--- config.mk ---
export PLATFORM = asap7
export DESIGN_NAME = mul_pipe_flat
export DESIGN_NICKNAME = d
export VERILOG_FILES = /design/src/rtl/mul_pipe_if.sv /design/src/rtl/mul_pipe.sv /design/src/flat_wrapper.sv
export SDC_FILE = /design/constraint.sdc
export NUM_CORES = 2
export LEC_CHECK = 0
export ABC_AREA = 1
export BUFFER_PORTS_ARGS = -buffer_cell BUFx2_ASAP7_75t_R
export CAP_MARGIN = 5
export CORE_MARGIN = 3
export CORE_UTILIZATION = 40
export CORNER = TC
export CTS_CLUSTER_SIZE = 14
export DETAILED_ROUTE_END_ITERATION = 8
export GPL_TIMING_DRIVEN = 0
export MAX_ROUTING_LAYER = M5
export PLACE_DENSITY = 0.64
export SLEW_MARGIN = 25
export SYNTH_ARGS = -nofsm -noshare
export SYNTH_HDL_FRONTEND = slang
export SYNTH_SLANG_ARGS = --single-unit
--- constraint.sdc ---
# times in ps, capacitances in fF
create_clock -name clk -period 1795 [get_ports clk]
set_input_delay 179.5 -clock clk [delete_from_list [all_inputs] [get_ports clk]]
set_output_delay 179.5 -clock clk [all_outputs]
set_load 3 [all_outputs]
--- src/rtl/mul_pipe_if.sv ---
// mul_pipe issue/writeback bundle: issue channel, writeback channel, flush.
// slave = multiply unit side, master = reservation station / writeback side.
interface mul_pipe_if #(
  parameter int PHYS_REG_BITS = 6,
  parameter int ARCH_REG_BITS = 5,
  parameter int ROB_IDX_BITS  = 5
);
  logic                     flush;
  logic                     issue_valid;
  logic                     issue_ready;
  logic [2:0]               issue_funct3;
  logic [31:0]              issue_rs1_v;
  logic [31:0]              issue_rs2_v;
  logic [PHYS_REG_BITS-1:0] issue_rd_phys;
  logic [ARCH_REG_BITS-1:0] issue_rd_arch;
  logic [ROB_IDX_BITS-1:0]  issue_rob_idx;
  logic                     wb_valid;
  logic                     wb_ready;
  logic [PHYS_REG_BITS-1:0] wb_rd_phys;
  logic [ARCH_REG_BITS-1:0] wb_rd_arch;
  logic [ROB_IDX_BITS-1:0]  wb_rob_idx;
  logic [31:0]              wb_value;

  modport slave (
    input  flush, issue_valid, issue_funct3,
    input  issue_rs1_v, issue_rs2_v,
    input  issue_rd_phys, issue_rd_arch, issue_rob_idx,
    input  wb_ready,
    output issue_ready, wb_valid,
    output wb_rd_phys, wb_rd_arch, wb_rob_idx, wb_value
  );

  modport master (
    output flush, issue_valid, issue_funct3,
    output issue_rs1_v, issue_rs2_v,
    output issue_rd_phys, issue_rd_arch, issue_rob_idx,
    output wb_ready,
    input  issue_ready, wb_valid,
    input  wb_rd_phys, wb_rd_arch, wb_rob_idx, wb_value
  );
endinterface

--- src/rtl/mul_pipe.sv ---
// mul_pipe: pipelined RV32M MUL/MULH/MULHSU/MULHU unit, NUM_STAGES deep.
// Ports: clk, rst (async, active high), io (mul_pipe_if.slave).
module mul_pipe #(
  parameter int PHYS_REG_BITS = 6,
  parameter int ARCH_REG_BITS = 5,
  parameter int ROB_IDX_BITS  = 5,
  parameter int NUM_STAGES    = 4
) (
  input  logic      clk,
  input  logic      rst,
  mul_pipe_if.slave io
);
  localparam int L = NUM_STAGES - 1;

  typedef struct packed {
    logic [PHYS_REG_BITS-1:0] rd_phys;
    logic [ARCH_REG_BITS-1:0] rd_arch;
    logic [ROB_IDX_BITS-1:0]  rob_idx;
    logic [31:0]              value;
  } slot_t;

  logic [NUM_STAGES-1:0] v_q, v_d;
  slot_t slot_q [NUM_STAGES];
  slot_t slot_d [NUM_STAGES];

  logic               advance;
  logic               fire;
  logic               rs1_sx;
  logic               rs2_sx;
  logic signed [32:0] a_s;
  logic signed [32:0] b_s;
  logic signed [63:0] prod;
  logic [31:0]        res;

  always_comb begin
    advance = !v_q[L] || io.wb_ready;
    fire    = io.issue_valid && advance && !io.flush;

    // rs1 signed for MULH (01) and MULHSU (10); rs2 only for MULH.
    rs1_sx = io.issue_funct3[1] ^ io.issue_funct3[0];
    rs2_sx = (io.issue_funct3[1:0] == 2'b01);
    a_s = {rs1_sx & io.issue_rs1_v[31], io.issue_rs1_v};
    b_s = {rs2_sx & io.issue_rs2_v[31], io.issue_rs2_v};

    // Low 64 bits of the 33x33 product are all any variant needs.
    prod = 64'(a_s) * 64'(b_s);
    if (io.issue_funct3[1:0] == 2'b00) res = prod[31:0];
    else                               res = prod[63:32];
    // x0 destination still completes in the ROB, but writes zero.
    if (io.issue_rd_arch == '0) res = '0;

    v_d    = v_q;
    slot_d = slot_q;
    if (advance) begin
      v_d = {v_q[L-1:0], fire};
      slot_d[0] = '{rd_phys: io.issue_rd_phys,
                    rd_arch: io.issue_rd_arch,
                    rob_idx: io.issue_rob_idx,
                    value:   res};
      for (int i = 1; i < NUM_STAGES; i++) begin
        slot_d[i] = slot_q[i-1];
      end
    end
    if (io.flush) v_d = '0;
  end

  always_ff @(posedge clk or posedge rst) begin
    if (rst) begin
      v_q <= '0;
      for (int i = 0; i < NUM_STAGES; i++) begin
        slot_q[i] <= '0;
      end
    end else begin
      v_q    <= v_d;
      slot_q <= slot_d;
    end
  end

  assign io.issue_ready = advance;
  assign io.wb_valid    = v_q[L];
  assign io.wb_rd_phys  = slot_q[L].rd_phys;
  assign io.wb_rd_arch  = slot_q[L].rd_arch;
  assign io.wb_rob_idx  = slot_q[L].rob_idx;
  assign io.wb_value    = slot_q[L].value;
endmodule

--- src/flat_wrapper.sv ---
// flat-port wrapper written by rule: the top's interface ports become plain ports
module mul_pipe_flat 
#(
  parameter int PHYS_REG_BITS = 6,
  parameter int ARCH_REG_BITS = 5,
  parameter int ROB_IDX_BITS  = 5,
  parameter int NUM_STAGES    = 4
)
  (clk, rst, io_flush, io_issue_valid, io_issue_funct3, io_issue_rs1_v, io_issue_rs2_v, io_issue_rd_phys, io_issue_rd_arch, io_issue_rob_idx, io_wb_ready, io_issue_ready, io_wb_valid, io_wb_rd_phys, io_wb_rd_arch, io_wb_rob_idx, io_wb_value);
  mul_pipe_if #(.PHYS_REG_BITS(PHYS_REG_BITS), .ARCH_REG_BITS(ARCH_REG_BITS), .ROB_IDX_BITS(ROB_IDX_BITS)) io_i ();
  input  logic clk;
  input  logic rst;
  input wire logic [$bits(io_i.flush)-1:0] io_flush;
  input wire logic [$bits(io_i.issue_valid)-1:0] io_issue_valid;
  input wire logic [$bits(io_i.issue_funct3)-1:0] io_issue_funct3;
  input wire logic [$bits(io_i.issue_rs1_v)-1:0] io_issue_rs1_v;
  input wire logic [$bits(io_i.issue_rs2_v)-1:0] io_issue_rs2_v;
  input wire logic [$bits(io_i.issue_rd_phys)-1:0] io_issue_rd_phys;
  input wire logic [$bits(io_i.issue_rd_arch)-1:0] io_issue_rd_arch;
  input wire logic [$bits(io_i.issue_rob_idx)-1:0] io_issue_rob_idx;
  input wire logic [$bits(io_i.wb_ready)-1:0] io_wb_ready;
  output wire logic [$bits(io_i.issue_ready)-1:0] io_issue_ready;
  output wire logic [$bits(io_i.wb_valid)-1:0] io_wb_valid;
  output wire logic [$bits(io_i.wb_rd_phys)-1:0] io_wb_rd_phys;
  output wire logic [$bits(io_i.wb_rd_arch)-1:0] io_wb_rd_arch;
  output wire logic [$bits(io_i.wb_rob_idx)-1:0] io_wb_rob_idx;
  output wire logic [$bits(io_i.wb_value)-1:0] io_wb_value;
  assign io_i.flush = io_flush;
  assign io_i.issue_valid = io_issue_valid;
  assign io_i.issue_funct3 = io_issue_funct3;
  assign io_i.issue_rs1_v = io_issue_rs1_v;
  assign io_i.issue_rs2_v = io_issue_rs2_v;
  assign io_i.issue_rd_phys = io_issue_rd_phys;
  assign io_i.issue_rd_arch = io_issue_rd_arch;
  assign io_i.issue_rob_idx = io_issue_rob_idx;
  assign io_i.wb_ready = io_wb_ready;
  assign io_issue_ready = io_i.issue_ready;
  assign io_wb_valid = io_i.wb_valid;
  assign io_wb_rd_phys = io_i.wb_rd_phys;
  assign io_wb_rd_arch = io_i.wb_rd_arch;
  assign io_wb_rob_idx = io_i.wb_rob_idx;
  assign io_wb_value = io_i.wb_value;
  mul_pipe #(.PHYS_REG_BITS(PHYS_REG_BITS), .ARCH_REG_BITS(ARCH_REG_BITS), .ROB_IDX_BITS(ROB_IDX_BITS), .NUM_STAGES(NUM_STAGES)) u_core (.clk(clk), .rst(rst), .io(io_i));
endmodule
==> summary.md <==
| Metric | Value |
|---|---|
| Final period util | `0.710` |
| M2 wire length | `about 6.0 mm` |
| Worst Path Max Fanout | `10` |
| Slowest stage cell, crit path | `FAx1` |
| Post-CTS setup buffer count | `0` |
| FILL cells | `between 8000 and 9000` |
| WL/cell | `between 2 and 3 um` |
| Clk buf depth | `2` |
| CTS Buf Count | `17` |
| Reg clk slew, reported paths | `approximately 13 ps` |
| Async set-reset flop share out of synthesis | `1.00` |
| Relative slew margins | `0.335` |
| Die height | `47.0 um` |
| Register Area | `approximately 74 um^2` |
| Area leader, netlist | `FAx1` |
| Ratio of cells with drive above 1 in the final layout | `0.313` |
| Routability congestion estimate | `0.750` |
| Largest net degree at the start of global routing | `49` |
| Multi-input gate area | `just under 500 um^2` |
| Final ANT Viol Nets | `0` |
| CTS tree | `built` |
| Final hold violation count | `0` |
| Flops & latches, synth | `about 200` |
| CTS H-tree lvls | `4` |
| Horiz. Die Dim | `roughly 47 um` |
| Clk root buf | `BUFx8` |
| Setup TNS | `0 ps` |
| First DRT Iteration DRCs | `1243` |
| Hold Crit Class | `reg2reg` |
| R2r endpoint | `u_core.slot_q[160]$_DFFE_PP0P_` |
| Total of max-cap violations | `0` |
| Post-synthesis cell count | `around 6300` |
| Crit path max-delay family | `buffers and inverters` |
| Final Slew Violations | `0` |
| R2R setup slack | `between 1000 and 1500 ps` |
| # hold bufs at CTS | `0` |
| CP max stage delay | `66 ps` |
| # diodes | `0` |
| Routed length on M3 | `8.80 mm` |
| RSZ-0062 raised after global routing | `no` |
| Status | `complete, no violations` |
| Post-DP HPWL | `15.8 mm` |
| Via density | `6.88` |
| WP depth | `33` |
| Hold Path Depth | `1` |
| Syn. warnings | `1` |
| Hold Crit Start | `u_core.slot_q[142]$_DFFE_PP0P_` |
| Final clock skew | `about 5.7 ps` |
| Post-layout nets | `7701` |
| First-pass GRT wire length | `roughly 27 mm` |
| Worst skew pair latency | `between 70 and 80 ps` |
| Mapped cell area | `between 600 and 700 um^2` |
| I/O pin cnt | `138` |
| Final WL | `17.9 mm` |
| CP Capture Type | `register` |
| Area Growth Syn to Fin | `5.37%` |
| Die area | `approximately 0.0022 mm^2` |
| Top post-synthesis cells by area | `FAx1, AND2x2, INVx1` |
| Buf+Inv Stages, Crit Path | `12` |
| Via Count | `48026` |
| Req. time, crit path | `roughly 1800 ps` |
| Worst-margin pin slew | `approximately 210 ps` |
| Grt total ovfl | `0` |
| Hold Path End | `u_core.slot_q[142]$_DFFE_PP0P_` |
| Worst setup SP type | `input port` |
| Total track usage | `0.128` |
| Vias in the first global route | `between 40000 and 50000` |
| 1st-pass router iterations | `6` |
| Core ar. | `around 0.0017 mm^2` |
| Port bufs | `between 100 and 150` |
| Worst endpoint data arrival time | `between 1000 and 1500 ps` |
| Cell variety after synth | `42` |
| Clock Sinks | `196` |
| Crit path from | `io_issue_rs1_v[31]` |
| Critical R2R Launch | `u_core.v_q[3]$_DFFE_PP0P_` |
| Post-CTS Resized | `0` |
| Syn avg cell area | `~0.11 um^2` |
| FP Rows | `about 150` |
| Share of the synthesized area in the top cell type | `0.312` |
| Worst Reg-to-Reg Cells | `6` |
| Final setup violation count | `0` |
| Main synth FF type | `DFFASRHQNx1` |
| Initial Utilization | `0.403` |
| Routed wl M4 | `2.60 mm` |
| Fmax | `just under 800 MHz` |
| DRC | `0` |
| Most common cell type on the critical path | `FAx1` |
| Kind of critical path | `in2reg` |
| Min cycle time layout | `around 1300 ps` |
| Post-synthesis sequential area ratio | `0.110` |
[cell usage after synthesis, types with 9 or more instances]
cell type and instances:
OAI22x1 13, AO221x1 9, BUFx2 327, FAx1 1028, OAI21x1 96, OR3x1 21, INVx1 2000, NAND2x1 156
DFFASRHQNx1 196, AO32x1 49, OR2x2 20, NOR2x1 336, OA21x2 27, AO21x1 279, AND3x1 25, XOR2x2 345
AOI21x1 104, AND2x2 1117, XNOR2x2 40
[worst max-delay path by stage]
stage | endpoint | slack, ps
final | u_core.slot_q[172]$_DFFE_PP0P_ | 520
after global routing | u_core.slot_q[175]$_DFFE_PP0P_ | 467
after CTS | u_core.slot_q[172]$_DFFE_PP0P_ | 519
after detailed placement | u_core.slot_q[172]$_DFFE_PP0P_ | 438
after global placement | u_core.slot_q[175]$_DFFE_PP0P_ | 368
after floorplan | u_core.slot_q[175]$_DFFE_PP0P_ | 552
[registers in the layout, summed over array words and instances, names as in the netlist]
name                  cells
u_core.v_q                4
u_core.slot_q           144
u_core.io.wb_rd_phys      6
u_core.io.wb_rd_arch      5
u_core.io.wb_rob_idx      5
u_core.io.wb_value       32
[per-stage QoR]
step	hold slack (ps)	utilization	std cells	instance area [um^2]	setup slack, ps
6_report	55.8	0.424	6976	709	520
3_5_place_dp	56.5	0.420	6944	702	438
3_3_place_gp	55.6	0.419	6940	700	368
2_1_floorplan	54.3	-	6453	681	552
4_1_cts	56.2	0.424	6976	709	519
5_1_grt	57.9	0.424	6976	709	467
[layout make-up]
type	instances	share of cell area
clock inverters	7	0.000781
plain buffers	333	0.0346
flip-flops and latches	196	0.105
tie cells	196	0.0121
well taps	378	0.0155
clock buffers	25	0.00882
multi-input cells	3721	0.685
repair buffers	113	0.0137
inverters	2007	0.124
[cells by family after synthesis]
group / count (synthesis) / share of synthesized area
flip-flops: 196 / 0.110
XOR/XNOR: 386 / 0.0920
buffers and inverters: 2340 / 0.167
AND/OR/NAND/NOR: 1699 / 0.223
AO/OA/AOI/OAI: 601 / 0.0937
other: 1 / 0.0000650
adder cells (fa/ha/maj): 1035 / 0.313
[cell usage in the layout, fill, tap and decap left out, types with 3 or more instances in the layout]
cell type / n
INVx1: 1998
AND2x2: 1117
FAx1: 1028
BUFx2: 441
XOR2x2: 345
NOR2x1: 336
AO21x1: 279
DFFASRHQNx1: 196
TIEHIx1: 196
NAND2x1: 156
AOI21x1: 104
OAI21x1: 96
AO32x1: 49
XNOR2x2: 40
OA21x2: 27
AND3x1: 25
OR3x1: 21
OR2x2: 20
BUFx16f: 16
OAI22x1: 13
AO221x1: 9
AOI22x1: 8
NAND3x1: 8
MAJx2: 7
NAND2x2: 7
INVx4: 6
INVx2: 5
OA211x2: 4
AOI211x1: 4
INVx3: 4
BUFx24: 4
BUFx6f: 3
BUFx3: 3
NOR3x1: 3
AO22x1: 3
[layer usage]
layer,GRT usage,part of all wire,vias up
M1,-,-,15688
M2,0.229,0.33,28279
M3,0.202,0.49,3812
M4,0.0305,0.15,247
M5,0.0175,0.031,0
M6,-,0,0
M7,-,0,-
Power is not shown: default switching activity piles up to over one toggle a cycle in this logic, so the estimate is an artifact.
